==> src/rtl/time_keeper.sv <==
// time_keeper: day/hour/minute real-time clock with a set mode and
// auto-repeating increment buttons.
module time_keeper #(
    parameter int g_clk_freq = 20000,
    parameter int g_btn_init = 20000,
    parameter int g_btn_hold = 5000
) (
    input  logic       i_clk,
    input  logic       i_reset,
    input  logic       i_set_time_n,
    input  logic       i_incr_day_n,
    input  logic       i_incr_hr_n,
    input  logic       i_incr_min_n,
    output logic [6:0] o_day,
    output logic [4:0] o_hour,
    output logic [5:0] o_minute
);
    localparam int CW = $clog2(g_clk_freq + 1);
    localparam int HMAX = g_btn_init > g_btn_hold ? g_btn_init : g_btn_hold;
    localparam int HW = $clog2(HMAX + 1);
    localparam logic [CW-1:0] CNT_LAST = CW'(g_clk_freq - 1);
    localparam logic [HW-1:0] INIT_LAST = HW'(g_btn_init - 1);
    localparam logic [HW-1:0] HOLD_LAST = HW'(g_btn_hold - 1);
    localparam logic [1:0] S_IDLE = 2'd0;
    localparam logic [1:0] S_INIT = 2'd1;
    localparam logic [1:0] S_REP  = 2'd2;

    logic [3:0]    sync1, sync2;
    logic          set_on;
    logic [2:0]    fire;
    logic [CW-1:0] cnt;
    logic [5:0]    sec;
    logic          sec_wrap, min_tick, hr_tick, day_tick;
    logic [5:0]    sec_inc, min_inc;
    logic [4:0]    hr_inc;
    logic [6:0]    day_inc;

    // bit3 = set, bit2 = day, bit1 = hour, bit0 = minute
    always_ff @(posedge i_clk) begin
        if (i_reset) begin
            sync1 <= '1;
            sync2 <= '1;
        end else begin
            sync1 <= {i_set_time_n, i_incr_day_n, i_incr_hr_n, i_incr_min_n};
            sync2 <= sync1;
        end
    end

    assign set_on = ~sync2[3];

    for (genvar b = 0; b < 3; b++) begin : g_btn
        logic [1:0]    st;
        logic [HW-1:0] hold;
        logic          active;
        assign active = set_on & ~sync2[b];
        assign fire[b] = active & ((st == S_IDLE) | (st == S_INIT && hold == INIT_LAST) |
                                   (st == S_REP && hold == HOLD_LAST));
        // leaving set mode or releasing the button both count as a release
        always_ff @(posedge i_clk) begin
            if (i_reset || !active) begin
                st   <= S_IDLE;
                hold <= '0;
            end else begin
                st   <= (st == S_IDLE || (st == S_INIT && !fire[b])) ? S_INIT : S_REP;
                hold <= (st == S_IDLE || fire[b]) ? '0 : hold + HW'(1);
            end
        end
    end

    always_comb begin
        sec_wrap = cnt == CNT_LAST;
        min_tick = sec_wrap && sec == 6'd59;
        hr_tick  = min_tick && o_minute == 6'd59;
        day_tick = hr_tick && o_hour == 5'd23;
        sec_inc  = sec == 6'd59 ? '0 : sec + 6'd1;
        min_inc  = o_minute == 6'd59 ? '0 : o_minute + 6'd1;
        hr_inc   = o_hour == 5'd23 ? '0 : o_hour + 5'd1;
        day_inc  = {o_day[5:0], o_day[6]};
    end

    // in set mode each field steps only on its own button, so no carries
    always_ff @(posedge i_clk) begin
        if (i_reset) begin
            cnt      <= '0;
            sec      <= '0;
            o_minute <= '0;
            o_hour   <= '0;
            o_day    <= 7'b0000001;
        end else begin
            cnt      <= (set_on || sec_wrap) ? '0 : cnt + CW'(1);
            sec      <= set_on ? '0 : sec_wrap ? sec_inc : sec;
            o_minute <= (set_on ? fire[0] : min_tick) ? min_inc : o_minute;
            o_hour   <= (set_on ? fire[1] : hr_tick) ? hr_inc : o_hour;
            o_day    <= (set_on ? fire[2] : day_tick) ? day_inc : o_day;
        end
    end
endmodule

==> config.mk <==
export PLATFORM = asap7
export DESIGN_NAME = time_keeper
export DESIGN_NICKNAME = d
export VERILOG_FILES = /design/src/rtl/time_keeper.sv
export SDC_FILE = /design/constraint.sdc
export NUM_CORES = 1
export LEC_CHECK = 0
export BUFFER_PORTS_ARGS = -buffer_cell BUFx4_ASAP7_75t_R
export CAP_MARGIN = 20
export CORE_MARGIN = 1
export CORE_UTILIZATION = 50
export CORNER = TC
export DETAILED_ROUTE_END_ITERATION = 16
export GPL_TIMING_DRIVEN = 0
export PLACE_DENSITY = 0.77
export SETUP_SLACK_MARGIN = 40.0
export SYNTH_ARGS = -nofsm -noshare
export SYNTH_HDL_FRONTEND = slang
export SYNTH_SLANG_ARGS = --single-unit
==> constraint.sdc <==
# times in ps, capacitances in fF
create_clock -name i_clk -period 430 [get_ports i_clk]
set_clock_uncertainty 15 [all_clocks]
set_input_delay 64.5 -clock i_clk [delete_from_list [all_inputs] [get_ports i_clk]]
set_output_delay 64.5 -clock i_clk [all_outputs]
set_load 0.5 [all_outputs]
Word level (Yosys, flattened, before mapping) --
Cells that the tools add are included.
Storage, ports and cells: logic and storage cells 97, input port bits 6, bits in registers 98
Operators by class: reductions and logical operators 36, equality and inequality tests 16, mux-type cells 9, $add $sub $neg 7, bitwise operators 16
Operator list (number):
- adder 15 x 1 -> 15 bit, second input constant | 4
- == test 15 bit, second input constant | 4
- == test 15 x 13 -> 1 bit, second input constant | 3
- adder 6 x 1 -> 6 bit, second input constant | 2
- == test 6 bit, second input constant | 2
- logical AND 1 bit | 12
- 2-to-1 mux 6 bit | 2
- logical OR 1 bit | 10
- OR reduction 2 bit | 5
- AND 1 bit | 6
- == test 2 x 1 -> 1 bit, second input constant | 3
- == test 2 bit, second input constant | 3
- zero test 1 bit | 6
- zero test 2 bit | 3
- 2-to-1 mux 2 bit | 3
- OR 1 bit | 6
- adder 5 x 1 -> 5 bit, second input constant | 1
- == test 5 bit, second input constant | 1
- 2-to-1 mux 5 bit | 1
- inverter 1 bit | 4
- 2-to-1 mux 1 bit | 3

Logic depth before layout (Yosys ltp) --
Gate-level depths: netlist of run 1.
depth in word-level cells 9, gate-level depth with buffers 8, depth with buffers taken out 6

Least setup slack after synthesis of run 1 --
OpenSTA, ideal clock, no wires.
kind reg-to-reg, from reg cnt[2], to reg o_minute[4], clock period less this slack 350.5 ps, buffers on the path 1, stages on the path, launching flop included 8, required time 408.2 ps, setup slack 79.5 ps, arrival time 328.7 ps, cells stage by stage DFFHQNx1 OR4x2 OR4x1 OR4x1 BUFx6f OR5x1 AND3x1 OA211x2
On the way: cells in the longest elaborated chain, start to end 3
Ends and longest elaborated chain:
- start, declared | RTL line 31 | logic [CW-1:0] cnt;
- start signal, assigned | RTL line 90 | cnt <= (set_on || sec_wrap) ? '0 : cnt + CW'(1);
- == test 15 bit | RTL line 71 | sec_wrap = cnt == CNT_LAST;
- logical AND 1 bit | RTL line 72 | min_tick = sec_wrap && sec == 6'd59;
- 2-to-1 mux 1 bit | RTL line 92 | o_minute <= (set_on ? fire[0] : min_tick) ? min_inc : o_minute;
- end signal, assigned | RTL line 92
- end, declared | RTL line 16 | output logic [5:0] o_minute
No other way between the ends. A chain may end at the register's enable or synchronous reset.

Worst setup path in the final report of run 1 --
from reg cnt[9], to reg o_day[2]
On the way: cells in the longest elaborated chain, start to end 5
Ends and longest elaborated chain:
- == test 15 bit | RTL line 71
- logical AND 1 bit | RTL line 72
- logical AND 1 bit | RTL line 73 | hr_tick = min_tick && o_minute == 6'd59;
- logical AND 1 bit | RTL line 74 | day_tick = hr_tick && o_hour == 5'd23;
- 2-to-1 mux 1 bit | RTL line 94 | o_day <= (set_on ? fire[2] : day_tick) ? day_inc : o_day;
- end signal, assigned | RTL line 94
- end, declared | RTL line 14 | output logic [6:0] o_day,
No other way between the ends.

==> results.md, run 1 <==
* Outcome: completed
* Total core area at 130 µm²
* Worst Hold End: sync1[2]
* Top cell type's share of synthesized area at 42.8%
* CTS resizes at 0
* Crit start category: flop
* DP Area at 71.5 µm²
* DP HPWL at 781 µm
* ANT cells at 0
* Peak supply drop at 0.00263 V
* Multi-input gate area at 34.7 µm²
* IO Count at 24
* Register area share after synthesis at 42.8%
* Power Density at 6780 nW/µm²
* Slew at the pin closest to its max-slew limit at 69.6 ps
* Register area at 28.6 µm²
* Maximum root-to-sink buffer count at 2
* Worst-path clk slew at 30 ps
* Gpl congestion at 0.540
* Synth Cell Area at 66.8 µm²
* R2R depth at 7
* Sequential Power Share at 54.2%
* # hold bufs at CTS at 0
* # fillers at 635
* Die ar. at 184 µm²
* Syn nets at 513
* Clock buffer count from CTS at 9
* M2 WL at 420 µm
* RSZ-0062 raised after global routing: false
* First-pass DRT Iterations at 3
* Reg-to-reg critical path startpoint: cnt[9]
* WL M3 at 542 µm
* Largest net degree at the start of global routing at 17
* Static leakage at 70.1 nW
* DR iter-0 viols at 104
* Largest fanout on the critical path at 8
* Vias in the first global route at 4,292
* Via count at 4,385
* Layout cell share with drive strength beyond 1 at 26.8%
* Wirelength, routed at 1.05 mm
* Worst skew pair latency at 68 ps
* Initial Util at 51.2%
* Hold path depth at 2
* Synth cell types at 34
* R2R Path End: o_day[2]
* Hold Crit Start: i_incr_day_n
* DRC viols at 0
* Syn. warnings at 1
* Final hold violations at 0
* Hold slack final at 8.54 ps
* R2r setup slk at 57 ps
* Hold Crit Class: in -> reg
* Overflow after GRT at 0
* Drt via density at 6.97
* Post-layout util at 56.8%
* Tmin final at 373 ps
* Final period util at 86.8%
* H-Tree Level Count at 3
* Combinational share of power at 3.3%
* Placement Setup Slack at 67.4 ps
* Fmax at 2680 MHz
* Wire per inst at 1.67 µm
* Cells after Synth at 507
* Nets@finish at 546
* Int Power at 398 µW
* Sinks on Clock Net at 98
* Cell Rows at 42
* Area added between synthesis and finish at 11.0%
* Synth area leaders: DFFHQNx1 (43%), AND3x1 (8.3%), NAND2x1 (7.3%)
* Antenna viol nets, final at 0
* CP endpoint kind: flop
* CTS root buffer: BUFx4
* Setup Fix Bufs, Post-CTS at 0
* Sw Share at 20.7%
* Die X at 13.6 µm
* CTS tree: built
* Clock power share at 42.5%
* Crit path required time at 476 ps
* Fin worst setup slack at 56.6 ps
* M4 wire len at 65 µm
* # setup viols final at 0
* Psw at 104 µW
* Relative slew slack at 78.2%
* Yosys reg bits at 98
* WS Path Type: reg -> reg
* Vert. Die Dim at 13.6 µm
* Max Cap Viol at 0
* Total GRT Usage at 7.37%
* Worst EP arrival at 419 ps
* Syn_area_per_cell at 0.132 µm²
* Input/output buffers at 22
* TNS Setup at 0 ps
* Dominant cell type by area after synthesis: DFFHQNx1
* Cell area after layout at 74.1 µm²
* Global-route wire length before repair at 1.79 mm
* Pins over their slew limit at 0
## area by class of cell
class / instances / area share (%)
clock inverter: 3 / 0.295
sequential: 98 / 38.6
buffer: 15 / 1.89
multi-input combinational: 346 / 46.8
clock buffer: 13 / 3.29
timing repair buffer: 22 / 3.03
tap: 84 / 3.31
inverter: 48 / 2.83
## per-stage QoR
stage / std cells / total power, mW
detailed placement: 613 / 0.301
global placement: 613 / 0.301
CTS: 629 / 0.505
finish: 629 / 0.503
floorplan: 507 / 0.297
global route: 629 / 0.514
## sequential cells by signal, indices dropped and copies added, names as in the netlist
| name | cells |
|---|---|
| o_minute | 6 |
| sec | 6 |
| o_hour | 5 |
| cnt | 15 |
| sync2 | 4 |
| g_btn.hold | 45 |
| sync1 | 4 |
| g_btn.st | 6 |
| o_day | 7 |
## layout by cell type (no fill, tap or decap), drive strengths merged
| master | n |
|---|---|
| DFFHQN | 98 |
| AND3 | 63 |
| NAND2 | 57 |
| INV | 51 |
| BUF | 50 |
| OR3 | 35 |
| AND2 | 28 |
| OR2 | 24 |
| NOR2 | 19 |
| OR5 | 16 |
| OR4 | 13 |
| AO21 | 12 |
| OAI21 | 10 |
| OA21 | 10 |
| AND4 | 9 |
| AND5 | 8 |
| XNOR2 | 8 |
| XOR2 | 7 |
| AOI211 | 7 |
| OA211 | 6 |
| AOI21 | 4 |
| NOR3 | 4 |
| AO31 | 1 |
| NAND3 | 1 |
| OA33 | 1 |
| AO211 | 1 |
| AO222 | 1 |
| AO32 | 1 |
## logic make-up (layout without fill, tap and decap cells)
group	after synthesis	count (layout)	share of synthesized area, %
flip-flops	98	98	42.8
buffers and inverters	63	101	5.24
XOR/XNOR	15	15	3.60
AND/OR/NAND/NOR	277	277	38.6
AO/OA/AOI/OAI	54	54	9.78
## metal layers
| layer | share of wire (%) | up-vias | track usage, % |
|---|---|---|---|
| M7 | 0 | - | 0 |
| M6 | 0 | 0 | 0 |
| M5 | 2.1 | 0 | 1.75 |
| M4 | 6.2 | 33 | 2.72 |
| M3 | 52 | 162 | 15.8 |
| M2 | 40 | 2367 | 15.4 |
| M1 | - | 1823 | - |
## worst max-delay path: stages (launching register included)
cell	delay (ps)
DFFHQNx1	73
OR3x1	46
OR5x1	59
OR4x1	42
OR5x1	50
BUFx3	29
NAND2x2	26
AOI211x1	26
## power groups by stage
stage	registers (mW)	clock network (mW)	logic, mW
finish	0.272	0.214	0.0167
global route	0.272	0.224	0.0174
CTS	0.272	0.216	0.0167
detailed placement	0.284	0	0.0167
global placement	0.284	0	0.0165
floorplan	0.284	0	0.0128
## worst max path at each step
stage	startpoint	end	slack, ps	depth (start not counted)
3_5_place_dp	cnt[2]	o_minute[4]	67	7
3_3_place_gp	cnt[2]	o_minute[4]	66	7
6_report	cnt[9]	o_day[2]	57	7
2_1_floorplan	cnt[2]	o_minute[4]	80	7
5_1_grt	cnt[9]	o_day[1]	49	7
4_1_cts	cnt[9]	o_day[2]	59	7
## synthesized netlist by cell type
master,number
NOR2x1,19
NAND2x2,1
OR5x1,15
AO32x1,1
AND4x1,7
BUFx6f,4
AND4x2,2
NAND2x1,56
AND5x1,8
NAND3x1,1
AND3x1,63
OA33x2,1
INVx1,48
XOR2x2,7
OR4x2,2
AOI211x1,7
AO211x2,1
AND2x2,28
BUFx2,10
AO21x1,12
AO222x2,1
XNOR2x2,8
OR5x2,1
OR2x2,24
NOR3x1,4
OR3x1,35
OA211x2,6
BUFx3,1
OR4x1,11
OAI21x1,10
OA21x2,10
AO31x2,1
DFFHQNx1,98
AOI21x1,4
No activity file was read; power rests on OpenSTA's default activity.
==> run 2, diff against run 1 <==
--- a/config.mk
+++ b/config.mk
@@ -12,7 +12,7 @@
 export CORNER = TC
 export DETAILED_ROUTE_END_ITERATION = 16
 export GPL_TIMING_DRIVEN = 0
-export PLACE_DENSITY = 0.77
+export PLACE_DENSITY = 0.8
 export SETUP_SLACK_MARGIN = 40.0
 export SYNTH_ARGS = -nofsm -noshare
 export SYNTH_HDL_FRONTEND = slang
==> constraint.sdc (replaced) <==
# times in ps, capacitances in fF
create_clock -name i_clk -period 330 [get_ports i_clk]
set_clock_uncertainty 15 [all_clocks]
set_input_delay 49.5 -clock i_clk [delete_from_list [all_inputs] [get_ports i_clk]]
set_output_delay 49.5 -clock i_clk [all_outputs]
set_load 0.5 [all_outputs]
==> run 2 against run 1 <==
  * The run now ends with negative setup slack unresolved
  * Cell area increased by 12%
  * Clock power increased by 27%
  * Hold slack got worse by 0.70 ps
  * Core utilization increased by 7.1 points
  * Total power increased by 30%
  * First-iteration DRC count decreased by 13%
==> results.md, run 2 (same netlist as run 1, synthesis figures left out) <==
* Outcome: complete, but fails checks
* Failing checks: negative setup slack
* Total GRT Usage at 8.38% (+1.0 points)
* RSZ-0062 raised after global routing: true
* # setup viols final at 14 (+14)
* Hold Crit Class: in -> reg
* Relative slew slack at 77.5% (-0.79 points)
* Vert. Die Dim at 13.6 µm (unchanged)
* Worst skew pair latency at 67 ps (about the same)
* Tmin final at 345 ps (-28.2 ps)
* Crit start category: flop
* Final hold violations at 0 (unchanged)
* Leading registers by flop count: g_btn.hold (45), cnt (15), o_day (7)
* Nets@finish at 632 (+16%)
* DR iter-0 viols at 91 (-13%)
* R2R depth at 9 (+2)
* H-Tree Level Count at 3 (unchanged)
* Area added between synthesis and finish at 24.9%
* Commonest non-fill, non-tap cell in the layout: DFFHQNx1
* Worst-path clk slew at 28 ps (about the same)
* Clock buffer count from CTS at 9 (unchanged)
* Pins over their slew limit at 0 (unchanged)
* Most frequent cells in the layout: DFFHQNx1 (97), BUFx3 (74), AND3x1 (61), NAND2x1 (54), INVx1 (47)
* Final period util at 105% (+18 points)
* Largest fanout on the critical path at 6 (-2)
* WL M3 at 679 µm (+25%)
* Worst-path cell chain: BUFx6f > OR4x2 > OR4x1 > OR4x1 > BUFx6f > BUFx3 > AND2x2 > AO21x1 > OA211x2
* CTS tree: built
* Vias in the first global route at 4,620 (+7.6%)
* First-pass DRT Iterations at 3 (unchanged)
* IO Count at 24 (unchanged)
* ANT cells at 0 (unchanged)
* Via count at 4,886 (+11%)
* Wirelength, routed at 1.24 mm (+18%)
* M2 WL at 469 µm (+12%)
* Input/output buffers at 22 (unchanged)
* Static leakage at 91.3 nW (+30%)
* Critical path's slowest cell: DFFHQNx1
* WS Path Type: reg -> reg
* Worst EP arrival at 392 ps (-27 ps)
* Sinks on Clock Net at 98 (unchanged)
* Slowest cell delay on critical path at 56 ps (-17 ps)
* Max Cap Viol at 0 (unchanged)
* M4 wire len at 70 µm (+7.7%)
* Layout cell share with drive strength beyond 1 at 38.0% (+11 points)
* Largest net degree at the start of global routing at 16 (-1)
* DRC viols at 0 (unchanged)
* Wire per inst at 1.73 µm (+3.9%)
* CTS root buffer: BUFx4
* Max reg flops at 45 (unchanged)
* Global-route wire length before repair at 2.03 mm (+14%)
* Fin worst setup slack at -15.1 ps (-71.8 ps)
* Slew at the pin closest to its max-slew limit at 72.1 ps (+2.52 ps)
* DP HPWL at 800 µm (+2.5%)
* Gpl congestion at 0.547 (+1.3%)
* Hold path depth at 2 (unchanged)
* Power Density at 7830 nW/µm² (+15%)
* Cell Rows at 42 (unchanged)
* Fmax at 2900 MHz (+8.2%)
* Peak supply drop at 0.00323 V (+23%)
* Overflow after GRT at 0 (unchanged)
* Drt via density at 6.83 (-2.0%)
* Die ar. at 184 µm² (unchanged)
* Total core area at 130 µm² (unchanged)
* Initial Util at 51.2% (unchanged)
* Placement Setup Slack at -26.7 ps (-94.1 ps)
* Crit path required time at 377 ps (-99 ps)
* Die X at 13.6 µm (unchanged)
* TNS Setup at -123 ps (-123 ps)
* Maximum root-to-sink buffer count at 2 (unchanged)
* Antenna viol nets, final at 0 (unchanged)
* Hold slack final at 7.84 ps (-0.697 ps)
* CP endpoint kind: flop
* Biggest register: g_btn.hold
-- run 2: cell count changes in the layout (fill, tap and decap cells not counted), sizes merged --
cell | previous run | this run
BUF | 50 | 139
INV | 51 | 48
-- run 2: power by group --
group	switching, mW	total, mW	internal, mW
combinational	0.0123	0.0270	0.0147
clock	0.115	0.271	0.156
sequential	0.00240	0.355	0.353
-- run 2: worst paths after layout --
path	from	end	slack [ps]
setup / recovery	cnt[1]	o_minute[4]	-15
hold / removal	i_reset	sync1[3]	8
setup reg to reg	cnt[1]	o_minute[4]	-15
hold reg to reg	sync1[3]	sync2[3]	30
-- run 2: final cells by class --
class / instances / area [µm²]
Clock buffer: 16 / 2.60
Timing Repair Buffer: 108 / 10.1
Multi-Input combinational cell: 346 / 35.6
Sequential cell: 98 / 28.6
Tap cell: 84 / 2.45
Inverter: 48 / 2.11
Buffer: 15 / 1.82
Fill cell: 606 / 47.1
-- run 2: routing by layer --
metal | share of wire, % | up-vias | track usage (%)
M7 | 0 | - | 0
M4 | 5.6 | 34 | 2.74
M2 | 38 | 2679 | 17.7
M1 | - | 1995 | -
M5 | 1.7 | 0 | 1.45
M6 | 0 | 0 | 0
M3 | 55 | 178 | 18.5
-- run 2: through the flow --
stage | cells | total power [mW] | instance area, µm² | util, %
finish | 715 | 0.653 | 83.4 | 63.9
global route | 715 | 0.667 | 83.4 | 63.9
CTS | 696 | 0.653 | 80.9 | 62.0
detailed placement | 613 | 0.392 | 72.0 | 55.2
global placement | 613 | 0.392 | 72.0 | 55.2
floorplan | 507 | 0.387 | 67.3 | -
-- run 2: repair_timing --
action / CTS / global route
endpoints found under the setup margin: 64 / 65
hold buffers: 4 / 0
gates resized for setup: 13 / 16
pin swaps: 37 / 35
endpoints found under the hold margin: 4 / 0
gates cloned: 1 / 1
setup buffers: 62 / 18
-- run 2: worst max-delay path, delay by kind of cell (launching register included) --
family | cells | cell delay, ps
simple gates | 4 | 147
buf+inv | 3 | 66
flops | 1 | 56
compound gates | 2 | 56
